`src/rtl/delay_arbiter.sv`:
```
// delay_arbiter: round-robin owner of one shared delay counter.
// Latches the winner's delay, runs the counter, pulses done to the winner.
module delay_arbiter #(
  parameter int N_REQ = 4,
  parameter int WIDTH = 24
) (
  input  logic                   clk,
  input  logic                   reset,
  input  logic [N_REQ-1:0]       req,
  input  logic [N_REQ*WIDTH-1:0] delay,
  output logic [N_REQ-1:0]       grant,
  output logic [N_REQ-1:0]       done,
  output logic                   busy,
  output logic                   cnt_reset,
  output logic [WIDTH-1:0]       cnt_num,
  input  logic                   cnt_counted
);

  localparam int IW = (N_REQ > 1) ? $clog2(N_REQ) : 1;

  typedef enum logic [1:0] {
    IDLE = 2'd0,
    LOAD = 2'd1,
    RUN  = 2'd2,
    DONE = 2'd3
  } state_e;

  state_e           state_q, state_d;
  logic [IW-1:0]    ptr_q, ptr_d;
  logic [IW-1:0]    sel_q, sel_d;
  logic [WIDTH-1:0] num_q, num_d;

  logic [WIDTH-1:0] dly [N_REQ];
  logic             found;
  logic [IW-1:0]    pick;
  logic [IW:0]      idx;
  logic [IW-1:0]    sel_inc;
  logic [N_REQ-1:0] sel_oh;

  // Split the flat delay bus into one word per requester.
  for (genvar g = 0; g < N_REQ; g++) begin : g_dly
    assign dly[g] = delay[g*WIDTH +: WIDTH];
  end

  // Pointer past the current owner, wrapping at N_REQ.
  assign sel_inc = (sel_q == IW'(N_REQ-1)) ? '0 : sel_q + 1'b1;

  assign sel_oh = N_REQ'(1) << sel_q;

  // Round-robin search: first raised req at or above ptr, with wrap.
  always_comb begin
    found = 1'b0;
    pick  = '0;
    idx   = '0;
    for (int j = 0; j < N_REQ; j++) begin
      idx = {1'b0, ptr_q} + (IW+1)'(j);
      if (idx >= (IW+1)'(N_REQ)) begin
        idx = idx - (IW+1)'(N_REQ);
      end
      if (!found && req[idx[IW-1:0]]) begin
        found = 1'b1;
        pick  = idx[IW-1:0];
      end
    end
  end

  // State, rr pointer, owner and latched delay.
  always_ff @(posedge clk) begin
    if (reset) begin
      state_q <= IDLE;
      ptr_q   <= '0;
      sel_q   <= '0;
      num_q   <= '0;
    end else begin
      state_q <= state_d;
      ptr_q   <= ptr_d;
      sel_q   <= sel_d;
      num_q   <= num_d;
    end
  end

  // Next state: abort outranks counted; ptr moves past sel on exit.
  always_comb begin
    state_d = state_q;
    ptr_d   = ptr_q;
    sel_d   = sel_q;
    num_d   = num_q;
    unique case (state_q)
      IDLE: begin
        if (found) begin
          sel_d   = pick;
          num_d   = dly[pick];
          state_d = LOAD;
        end
      end
      LOAD: begin
        state_d = (num_q == '0) ? DONE : RUN;
      end
      RUN: begin
        if (!req[sel_q]) begin
          state_d = IDLE;
          ptr_d   = sel_inc;
        end else if (cnt_counted) begin
          state_d = DONE;
        end
      end
      DONE: begin
        state_d = IDLE;
        ptr_d   = sel_inc;
      end
      default: begin
        state_d = IDLE;
      end
    endcase
  end

  // Outputs decoded purely from registered state.
  always_comb begin
    grant     = '0;
    done      = '0;
    busy      = 1'b1;
    cnt_reset = 1'b1;
    unique case (state_q)
      IDLE: begin
        busy = 1'b0;
      end
      LOAD: begin
        grant = sel_oh;
      end
      RUN: begin
        grant     = sel_oh;
        cnt_reset = 1'b0;
      end
      DONE: begin
        grant = sel_oh;
        done  = sel_oh;
      end
      default: begin
        busy = 1'b0;
      end
    endcase
  end

  assign cnt_num = num_q;

endmodule

```
`config.mk`:
```
export PLATFORM = ihp-sg13g2
export DESIGN_NAME = delay_arbiter
export DESIGN_NICKNAME = d
export VERILOG_FILES = /design/src/rtl/delay_arbiter.sv
export SDC_FILE = /design/constraint.sdc
export NUM_CORES = 1
export LEC_CHECK = 0
export ABC_AREA = 1
export BUFFER_PORTS_ARGS = -buffer_cell sg13g2_buf_2
export CAP_MARGIN = 20
export CORE_MARGIN = 20
export CORE_UTILIZATION = 25
export CTS_BUF_LIST = sg13g2_buf_4 sg13g2_buf_8
export DETAILED_ROUTE_END_ITERATION = 8
export PLACE_DENSITY_LB_ADDON = 0.25
export SKIP_CTS_REPAIR_TIMING = 1
export SLEW_MARGIN = 10
export SYNTH_ARGS = -nofsm -noshare
export SYNTH_HDL_FRONTEND = slang
export SYNTH_SLANG_ARGS = --single-unit
```
`constraint.sdc`:
```
create_clock -name clk -period 1.4 [get_ports clk]
set_input_delay 0.28 -clock clk [delete_from_list [all_inputs] [get_ports clk]]
set_output_delay 0.28 -clock clk [all_outputs]
set_load 0.01 [all_outputs]
```
# Yosys cells after proc, flatten, opt, wreduce, memory -nomap -nowiden
# Cells that the tools add are included.
[op_classes]
bitwise = 1
addsub = 8
n_reduce_logical = 13
shifts = 1
div = 0
multipliers = 0
eq_ne = 7
mux = 37
order_cmp = 10
[op_table]
columns = ["cell", "n"]
rows = [
  ["24-bit binary-select mux with 2-bit select", 1],
  ["24-bit 2-to-1 mux", 2],
  ["2-bit 2-to-1 mux", 13],
  ["24-bit zero test", 1],
  ["2-bit by 3-bit < comparator with 1-bit output (second input constant)", 5],
  ["3-bit >= comparator (second input constant)", 4],
  ["1-bit 2-to-1 mux", 12],
  ["1-bit binary-select mux with 2-bit select", 5],
  ["4-bit 2-to-1 mux", 2],
  ["2-bit case mux with 4 select lines", 1],
  ["2-bit by 1-bit subtractor with 2-bit output (second input constant)", 4],
  ["2-bit by 2-bit adder with 3-bit output (second input constant)", 2],
  ["2-bit == test (second input constant)", 3],
  ["2-bit AND reduction", 3],
  ["2-bit inequality test (second input constant)", 2],
  ["2-bit case mux with 2 select lines", 1],
  ["1-bit by 2-bit << shifter with 4-bit output (first input constant)", 1],
  ["2-bit by 1-bit adder with 3-bit output (second input constant)", 1],
  ["2-bit by 3-bit >= comparator with 1-bit output (second input constant)", 1],
  ["1-bit logical AND", 3],
  ["1-bit zero test", 3],
  ["3-bit inequality test (second input constant)", 1],
  ["2-bit NOT with 3-bit output", 1],
  ["3-bit OR reduction", 1],
  ["other kinds (4)", 4],
]
[totals]
ramBits = 0
latchBits = 0
reg_bits = 30
out_inout_bits = 34
mem_bits_ro = 0
memories = 0

# Logic depth before layout (Yosys ltp)
# Gate-level depths: netlist (run 1).
[depth]
depth_word = 18
depth_mapped = 16

# Worst setup path after synthesis (run 1)
# Ideal clock, no wire load.
[synth_path]
path_type = "in2reg"
start = "input port req[2]"
end = "register num_q[1], in the netlist cnt_num[1]"
required_time_ps = 1277
setup_time_ps = 123
cell_stages = 14
setup_slack_ps = 108
arrival_time_ps = 1170
cell_sequence = "inv_1 nand2_1 nand2_1 nor2_1 nor2_2 nand3_1 nand2_1 nand2_1 nand2_2 nor2_2 buf_8 inv_2 nor2_1 nor3_2"
[synth_between]
elab_chain_len = 16
elab_cells_between_ends = 27
cone_classes = "mux: 19; bitwise: 1; reduce/logical: 7"
[synth_rtl]
columns = ["item", "line", "source"]
rows = [
  ["from (decl)", "9", "input logic [N_REQ-1:0] req,"],
  ["1-bit binary-select mux with 2-bit select", "60", "if (!found && req[idx[IW-1:0]]) begin"],
  ["1-bit 2-to-1 mux (implied by the code)", "60", ""],
  ["1-bit 2-to-1 mux", "60", ""],
  ["1-bit zero test", "60", ""],
  ["1-bit logical AND", "60", ""],
  ["1-bit 2-to-1 mux", "60", ""],
  ["1-bit zero test", "60", ""],
  ["1-bit logical AND", "60", ""],
  ["1-bit 2-to-1 mux", "60", ""],
  ["1-bit zero test", "60", ""],
  ["1-bit logical AND", "60", ""],
  ["2-bit 2-to-1 mux", "60", ""],
  ["2-bit NOT with 3-bit output (implied by the code)", "92", "num_d = dly[pick];"],
  ["24-bit binary-select mux with 2-bit select", "92", ""],
  ["24-bit 2-to-1 mux (implied by the code) (2 in a row)", "92", ""],
  ["to (signal assigned)", "78", "num_q <= num_d;"],
  ["to (decl)", "31", "logic [WIDTH-1:0] num_q, num_d;"],
]
# Parallel ways exist; a longest one is shown, timed or not. The select of a mux whose other input is x is not followed.
# A chain may end at the register's enable or synchronous reset.

# Final worst setup path (run 1)
[layout_path]
start = "register ptr_q[0]"
end = "register num_q[21], in the netlist cnt_num[21]"
[layout_between]
elab_chain_len = 18
elab_cells_between_ends = 42
cone_classes = "add/sub: 7; order compare: 4; mux: 23; bitwise: 1; reduce/logical: 7"
[layout_rtl]
columns = ["item", "line", "source"]
rows = [
  ["from (decl)", "29", "logic [IW-1:0] ptr_q, ptr_d;"],
  ["from (signal assigned)", "76", "ptr_q <= ptr_d;"],
  ["parallel branches: the longest is 18 deep, another holds 2-bit by 1-bit adder with 3-bit output", "n/a", ""],
]
# Several ways; the timed one is not identified. The select of a mux whose other input is x is not followed.

==> results_dict.tcl, run 1 <==
set metrics [dict create \
    status "finished, violations left" \
    failed_checks "setup timing" \
    die-area_mm2 0.0313 \
    worstPathBufferInverterCount 4 \
    cts_sinks 30 \
    firstDrtPassIters 6 \
    avgSynthCellArea_um2 11.3 \
    pin_count 137 \
    min_path_type "in2reg" \
    synth_sequential_area_ratio 0.313 \
    cp_common_cell "nand2_2" \
    fin_setup_tns_ps -771 \
    rsz0062_at_grt "true" \
    cts.path.max_buffers 2 \
    skew_ps 3.95 \
    maxSlewViolCount 0 \
    place_congestion 0.604 \
    tightest_slew_ps 277 \
    grt.overflow.total 0 \
    wire_per_inst_um 23.6 \
    fmax_mhz 676 \
    place_ws_ps -125 \
    die_y_um 177 \
    grt_pass1_wl_um 22300 \
    n_tap_cell 0 \
    cts_tree "built" \
    crit_slowest_cell "dfrbpq_2" \
    layout.nets 752 \
    r2r_cells 15 \
    clk_pin_slew_ps 40 \
    num_vias 3183 \
    r2r-start "ptr_q[0]" \
    wl_metal3_um 6750 \
    metal4_wirelength_um 240 \
    relSlewSlack 0.889 \
    rrSetupSlack_ps -80 \
    hold_depth 2 \
    worst_path_dominant_cell_family "simple AND/OR/NAND/NOR gates" \
    drv_fanout 0 \
    path_class "reg2reg" \
    clockRootBuffer "buf_4" \
    syn2layout_area_growth_pct 50.8 \
    drtIter0Drc 113 \
    power_density_mw_per_mm2 799 \
    slowest_delay_ps 230 \
    metal2Wirelength_um 8300 \
    hold_start "reset" \
    grt_max_degree 9 \
    holdPathEnd "state_q[1]" \
    cp.required_ps 1500 \
    p_leak_nw 716 \
    synth_cells 416 \
    start_util 0.259 \
    grt_usage 0.0651 \
    wl_um 15300 \
    hold_violations 0 \
    dp_hpwl_um 13000 \
    cts_buffers 9 \
    end_kind "flop" \
    clock_latency_ps 220 \
    ys.warnings.count 1 \
    ir_drop_v 0.0151 \
    grt_pass1_vias 3353 \
    startpoint_type "flop" \
    crit_chain "buf_1, xnor2_1, nand2_2, nand2_2, nand2_2, nand2_2, nand2_2, nand2_2, buf_8, buf_8, buf_1, nand2_1, o21ai_1, nor2_2, nor3_2" \
    io_buffers 136 \
    drt_drc_violations_left 0 \
    cts_max_level 3 \
    worstPathMaxFanout 8 \
    dieWidth_um 177 \
    ys_types 24 \
    antenna_found_initial 0 \
    finalWorstPathRequiredPeriod_ps 1480 \
    finalCritPeriodShare 1.06 \
    arrival_ps 1580 \
    coreArea_mm2 0.0181 \
    hold_ws_ps 224 \
    row_count 35 \
    layout-drive-gt1-share 0.356 \
    ant_nets 0 \
    avgViaCountPerCell 4.90 \
    ys_seq_elements 30 \
    maxCapViolCount 0 \
    synth_area_mm2 0.00470 \
    r2r-end "cnt_num[21]" \
    setup_viol 18 \
    antenna_cells 0 \
    setup_ws_ps -79.0 \
]
==> cell families after synthesis <==
group	after synthesis	share of synthesized area
AO/OA/AOI/OAI	54	0.105
XOR/XNOR	2	0.00618
buffers and inverters	51	0.0985
flip-flops	30	0.313
other	1	0.00155
AND/OR/NAND/NOR	278	0.475
==> synth_stat cells (all sizes together) <==
library cell | count | area [µm²]
xor2 | 1 | 14.5
tiehi | 1 | 7.26
nand2 | 163 | 1220
nor4 | 6 | 65.3
buf | 18 | 279
nor3 | 15 | 180
inv | 33 | 183
a21oi | 20 | 187
nor2 | 56 | 421
nor2b | 5 | 45.4
nand4 | 1 | 10.9
o21ai | 34 | 308
nand2b | 2 | 18.1
xnor2 | 1 | 14.5
nand3 | 30 | 272
dfrbpq | 30 | 1470
==> report_power, final <==
group | internal [mW] | switching [mW] | total [mW]
registers | 1.63 | 0.200 | 1.83
logic | 1.64 | 1.73 | 3.37
clock network | 0.239 | 0.215 | 0.455
total | 3.51 | 2.15 | 5.66
==> flip-flops by register name, indices dropped and copies added, names as in the netlist <==
signal	count
sel_q	2
cnt_num	24
ptr_q	2
state_q	2
==> stage by stage <==
| step | instance area [µm²] | power (mW) | util | std cells |
|---|---|---|---|---|
| after floorplan | 4910 | 3.56 | - | 445 |
| after global placement | 6540 | 4.72 | 0.361 | 629 |
| after detailed placement | 6540 | 4.75 | 0.361 | 629 |
| after CTS | 6680 | 5.22 | 0.369 | 640 |
| after global routing | 7080 | 6.11 | 0.391 | 649 |
| final | 7080 | 5.66 | 0.391 | 649 |
==> worst reg2reg max path, stage by stage, from the launching register on <==
cell and delay (ps):
dfrbpq_2 230, buf_1 90, xnor2_1 140, nand2_2 90
nand2_2 50, nand2_2 60, nand2_2 40, nand2_2 50
nand2_2 70, buf_8 100, buf_8 90, buf_1 70
nand2_1 50, o21ai_1 70, nor2_2 70, nor3_2 80
==> layer usage <==
| layer | part of all wire | GRT usage | up-vias |
|---|---|---|---|
| Metal1 | - | - | 1782 |
| Metal2 | 0.54 | 0.161 | 1358 |
| Metal3 | 0.44 | 0.105 | 43 |
| Metal4 | 0.016 | 0 | 0 |
| Metal5 | 0 | 0 | - |
==> cell type report <==
| class | count | area, µm² |
|---|---|---|
| repair buffers | 211 | 2180 |
| tie cells | 30 | 218 |
| fillers | 1266 | 11000 |
| clock buffers | 9 | 131 |
| clock inverters | 2 | 10.9 |
| flip-flops and latches | 30 | 1470 |
| inverters | 33 | 191 |
| multi-input cells | 334 | 2880 |
==> layout by cell type (no fill, tap or decap) <==
cell type and count:
a21oi_1 15, a21oi_2 5, buf_1 46, buf_16 2, buf_2 139, buf_4 17
buf_8 16, dfrbpq_1 29, dfrbpq_2 1, inv_1 31, inv_2 3, inv_4 1
nand2_1 131, nand2_2 32, nand2b_1 2, nand3_1 30, nand4_1 1, nor2_1 48
nor2_2 8, nor2b_1 5, nor3_1 8, nor3_2 7, nor4_1 6, o21ai_1 34
tiehi 30, xnor2_1 1, xor2_1 1
==> worst max-delay path by stage <==
stage	end	slack, ps	cells past startpoint	startpoint
5_1_grt	cnt_num[21]	-200	15	ptr_q[0]
6_report	cnt_num[21]	-80	15	ptr_q[0]
2_1_floorplan	cnt_num[1]	110	14	req[2]
3_5_place_dp	cnt_num[0]	-130	13	req[3]
4_1_cts	cnt_num[22]	-130	16	ptr_q[0]
3_3_place_gp	cnt_num[18]	-100	16	req[2]
No activity file was read; power rests on OpenSTA's default activity.
==> run 2: changes to the inputs <==
- BUFFER_PORTS_ARGS: -buffer_cell sg13g2_buf_2 -> default
- DONT_BUFFER_PORTS: default -> 1
- SETUP_SLACK_MARGIN: default -> 0.02
==> results_dict.tcl, run 2 (synthesized netlist as in run 1, its figures left out) <==
set metrics [dict create \
    grt.overflow.total 0 \
    coreArea_mm2 0.0181 \
    final_cell_mix "129 x nand2_1, 45 x nor2_1, 36 x buf_1, 34 x nand2_2, 34 x o21ai_1" \
    cts_tree "built" \
    relSlewSlack 0.896 \
    pin_count 137 \
    finalWorstPathRequiredPeriod_ps 1420 \
    rrSetupSlack_ps -20 \
    finalPower_mw 5.22 \
    fmax_mhz 707 \
    antenna_cells 0 \
    min_path_type "in2reg" \
    cp.required_ps 1510 \
    n_tap_cell 0 \
    fin_util 0.318 \
    placed_area_mm2 0.00529 \
    wl_um 14100 \
    grt_usage 0.0600 \
    clk_pin_slew_ps 40 \
    ant_nets 0 \
    skew_ps 4.52 \
    hold_depth 1 \
    final_common_cell "nand2_1" \
    start_util 0.259 \
    cts.path.max_buffers 2 \
    failed_checks "setup timing" \
    tightest_slew_ps 262 \
    dieWidth_um 177 \
    startpoint_type "flop" \
    place_ws_ps -98.7 \
    clock_latency_ps 230 \
    r2r-start "ptr_q[1]" \
    row_count 35 \
    num_vias 2737 \
    grt_pass1_vias 2838 \
    cts_max_level 3 \
    clockRootBuffer "buf_4" \
    die_y_um 177 \
    fin_setup_tns_ps -35.1 \
    dp_hpwl_um 12100 \
    r2r_cells 15 \
    hold_start "reset" \
    drv_fanout 0 \
    cts_sinks 30 \
    worstPathMaxFanout 6 \
    grt_max_degree 13 \
    end_kind "flop" \
    antenna_found_initial 0 \
    place_congestion 0.599 \
    layout-drive-gt1-share 0.207 \
    syn2layout_area_growth_pct 22.5 \
    r2r-end "cnt_num[6]" \
    p_leak_nw 787 \
    setup_ws_ps -15.4 \
    path_class "reg2reg" \
    rsz0062_at_grt "true" \
    die-area_mm2 0.0313 \
    fin_area_mm2 0.00575 \
    wire_per_inst_um 27.7 \
    cts_buffers 9 \
    hold_violations 0 \
    status "finished, violations left" \
    ir_drop_v 0.0106 \
    grt_pass1_wl_um 20000 \
    maxSlewViolCount 0 \
    power_density_mw_per_mm2 907 \
    maxCapViolCount 0 \
    firstDrtPassIters 4 \
    drtIter0Drc 105 \
    holdPathEnd "state_q[1]" \
    largest_reg_flops 24 \
    avgViaCountPerCell 5.39 \
    finalCritPeriodShare 1.01 \
    setup_viol 3 \
    layout.nets 611 \
    io_buffers 0 \
    drt_drc_violations_left 0 \
    arrival_ps 1520 \
]
[run 2: layer usage]
layer	vias up	part of all wire	wire length, µm	global-route usage
Metal5	-	0.0021	29	0
Metal4	4	0.017	244	0.000583
Metal3	45	0.47	6550	0.102
Metal2	1182	0.51	7240	0.141
Metal1	1506	-	-	-
[run 2: layout make-up]
class,instances,area [µm²]
Tie cell,30,218
Inverter,33,183
Multi-Input combinational cell,334,2900
Timing Repair Buffer,70,833
Sequential cell,30,1470
Clock inverter,2,10.9
Fill cell,1276,12300
Clock buffer,9,131
[run 2: worst max-delay path by stage]
stage	slack [ps]	end	from	depth (start not counted)
4_1_cts	-110	cnt_num[23]	ptr_q[0]	15
5_1_grt	-120	cnt_num[5]	ptr_q[0]	16
3_3_place_gp	-60	cnt_num[20]	ptr_q[0]	15
2_1_floorplan	110	cnt_num[1]	req[2]	14
6_report	-20	cnt_num[6]	ptr_q[1]	15
3_5_place_dp	-100	cnt_num[23]	ptr_q[0]	15
[run 2: metrics by stage]
step	hold slack, ps	std cells
finish	102	508
global placement	336	488
detailed placement	340	488
CTS	96.7	499
floorplan	289	445
global route	88.2	508
[run 2: critical path, cell delays in order (launching register included)]
cell and delay (ps):
dfrbpq_2 220, xor2_1 170, nand2_1 140, nand2_2 80, nand2_2 60, nand2_2 40
nand2_2 50, nand2_2 80, buf_8 100, buf_8 70, nand2_1 70, nand2_1 40
nand2_1 50, nand2_1 30, nor2_1 30, nor2_1 50
[run 2: where the power goes]
group	internal [mW]	total [mW]	switching [mW]
clock	0.239	0.471	0.231
sequential	1.63	1.96	0.330
combinational	1.27	2.78	1.51
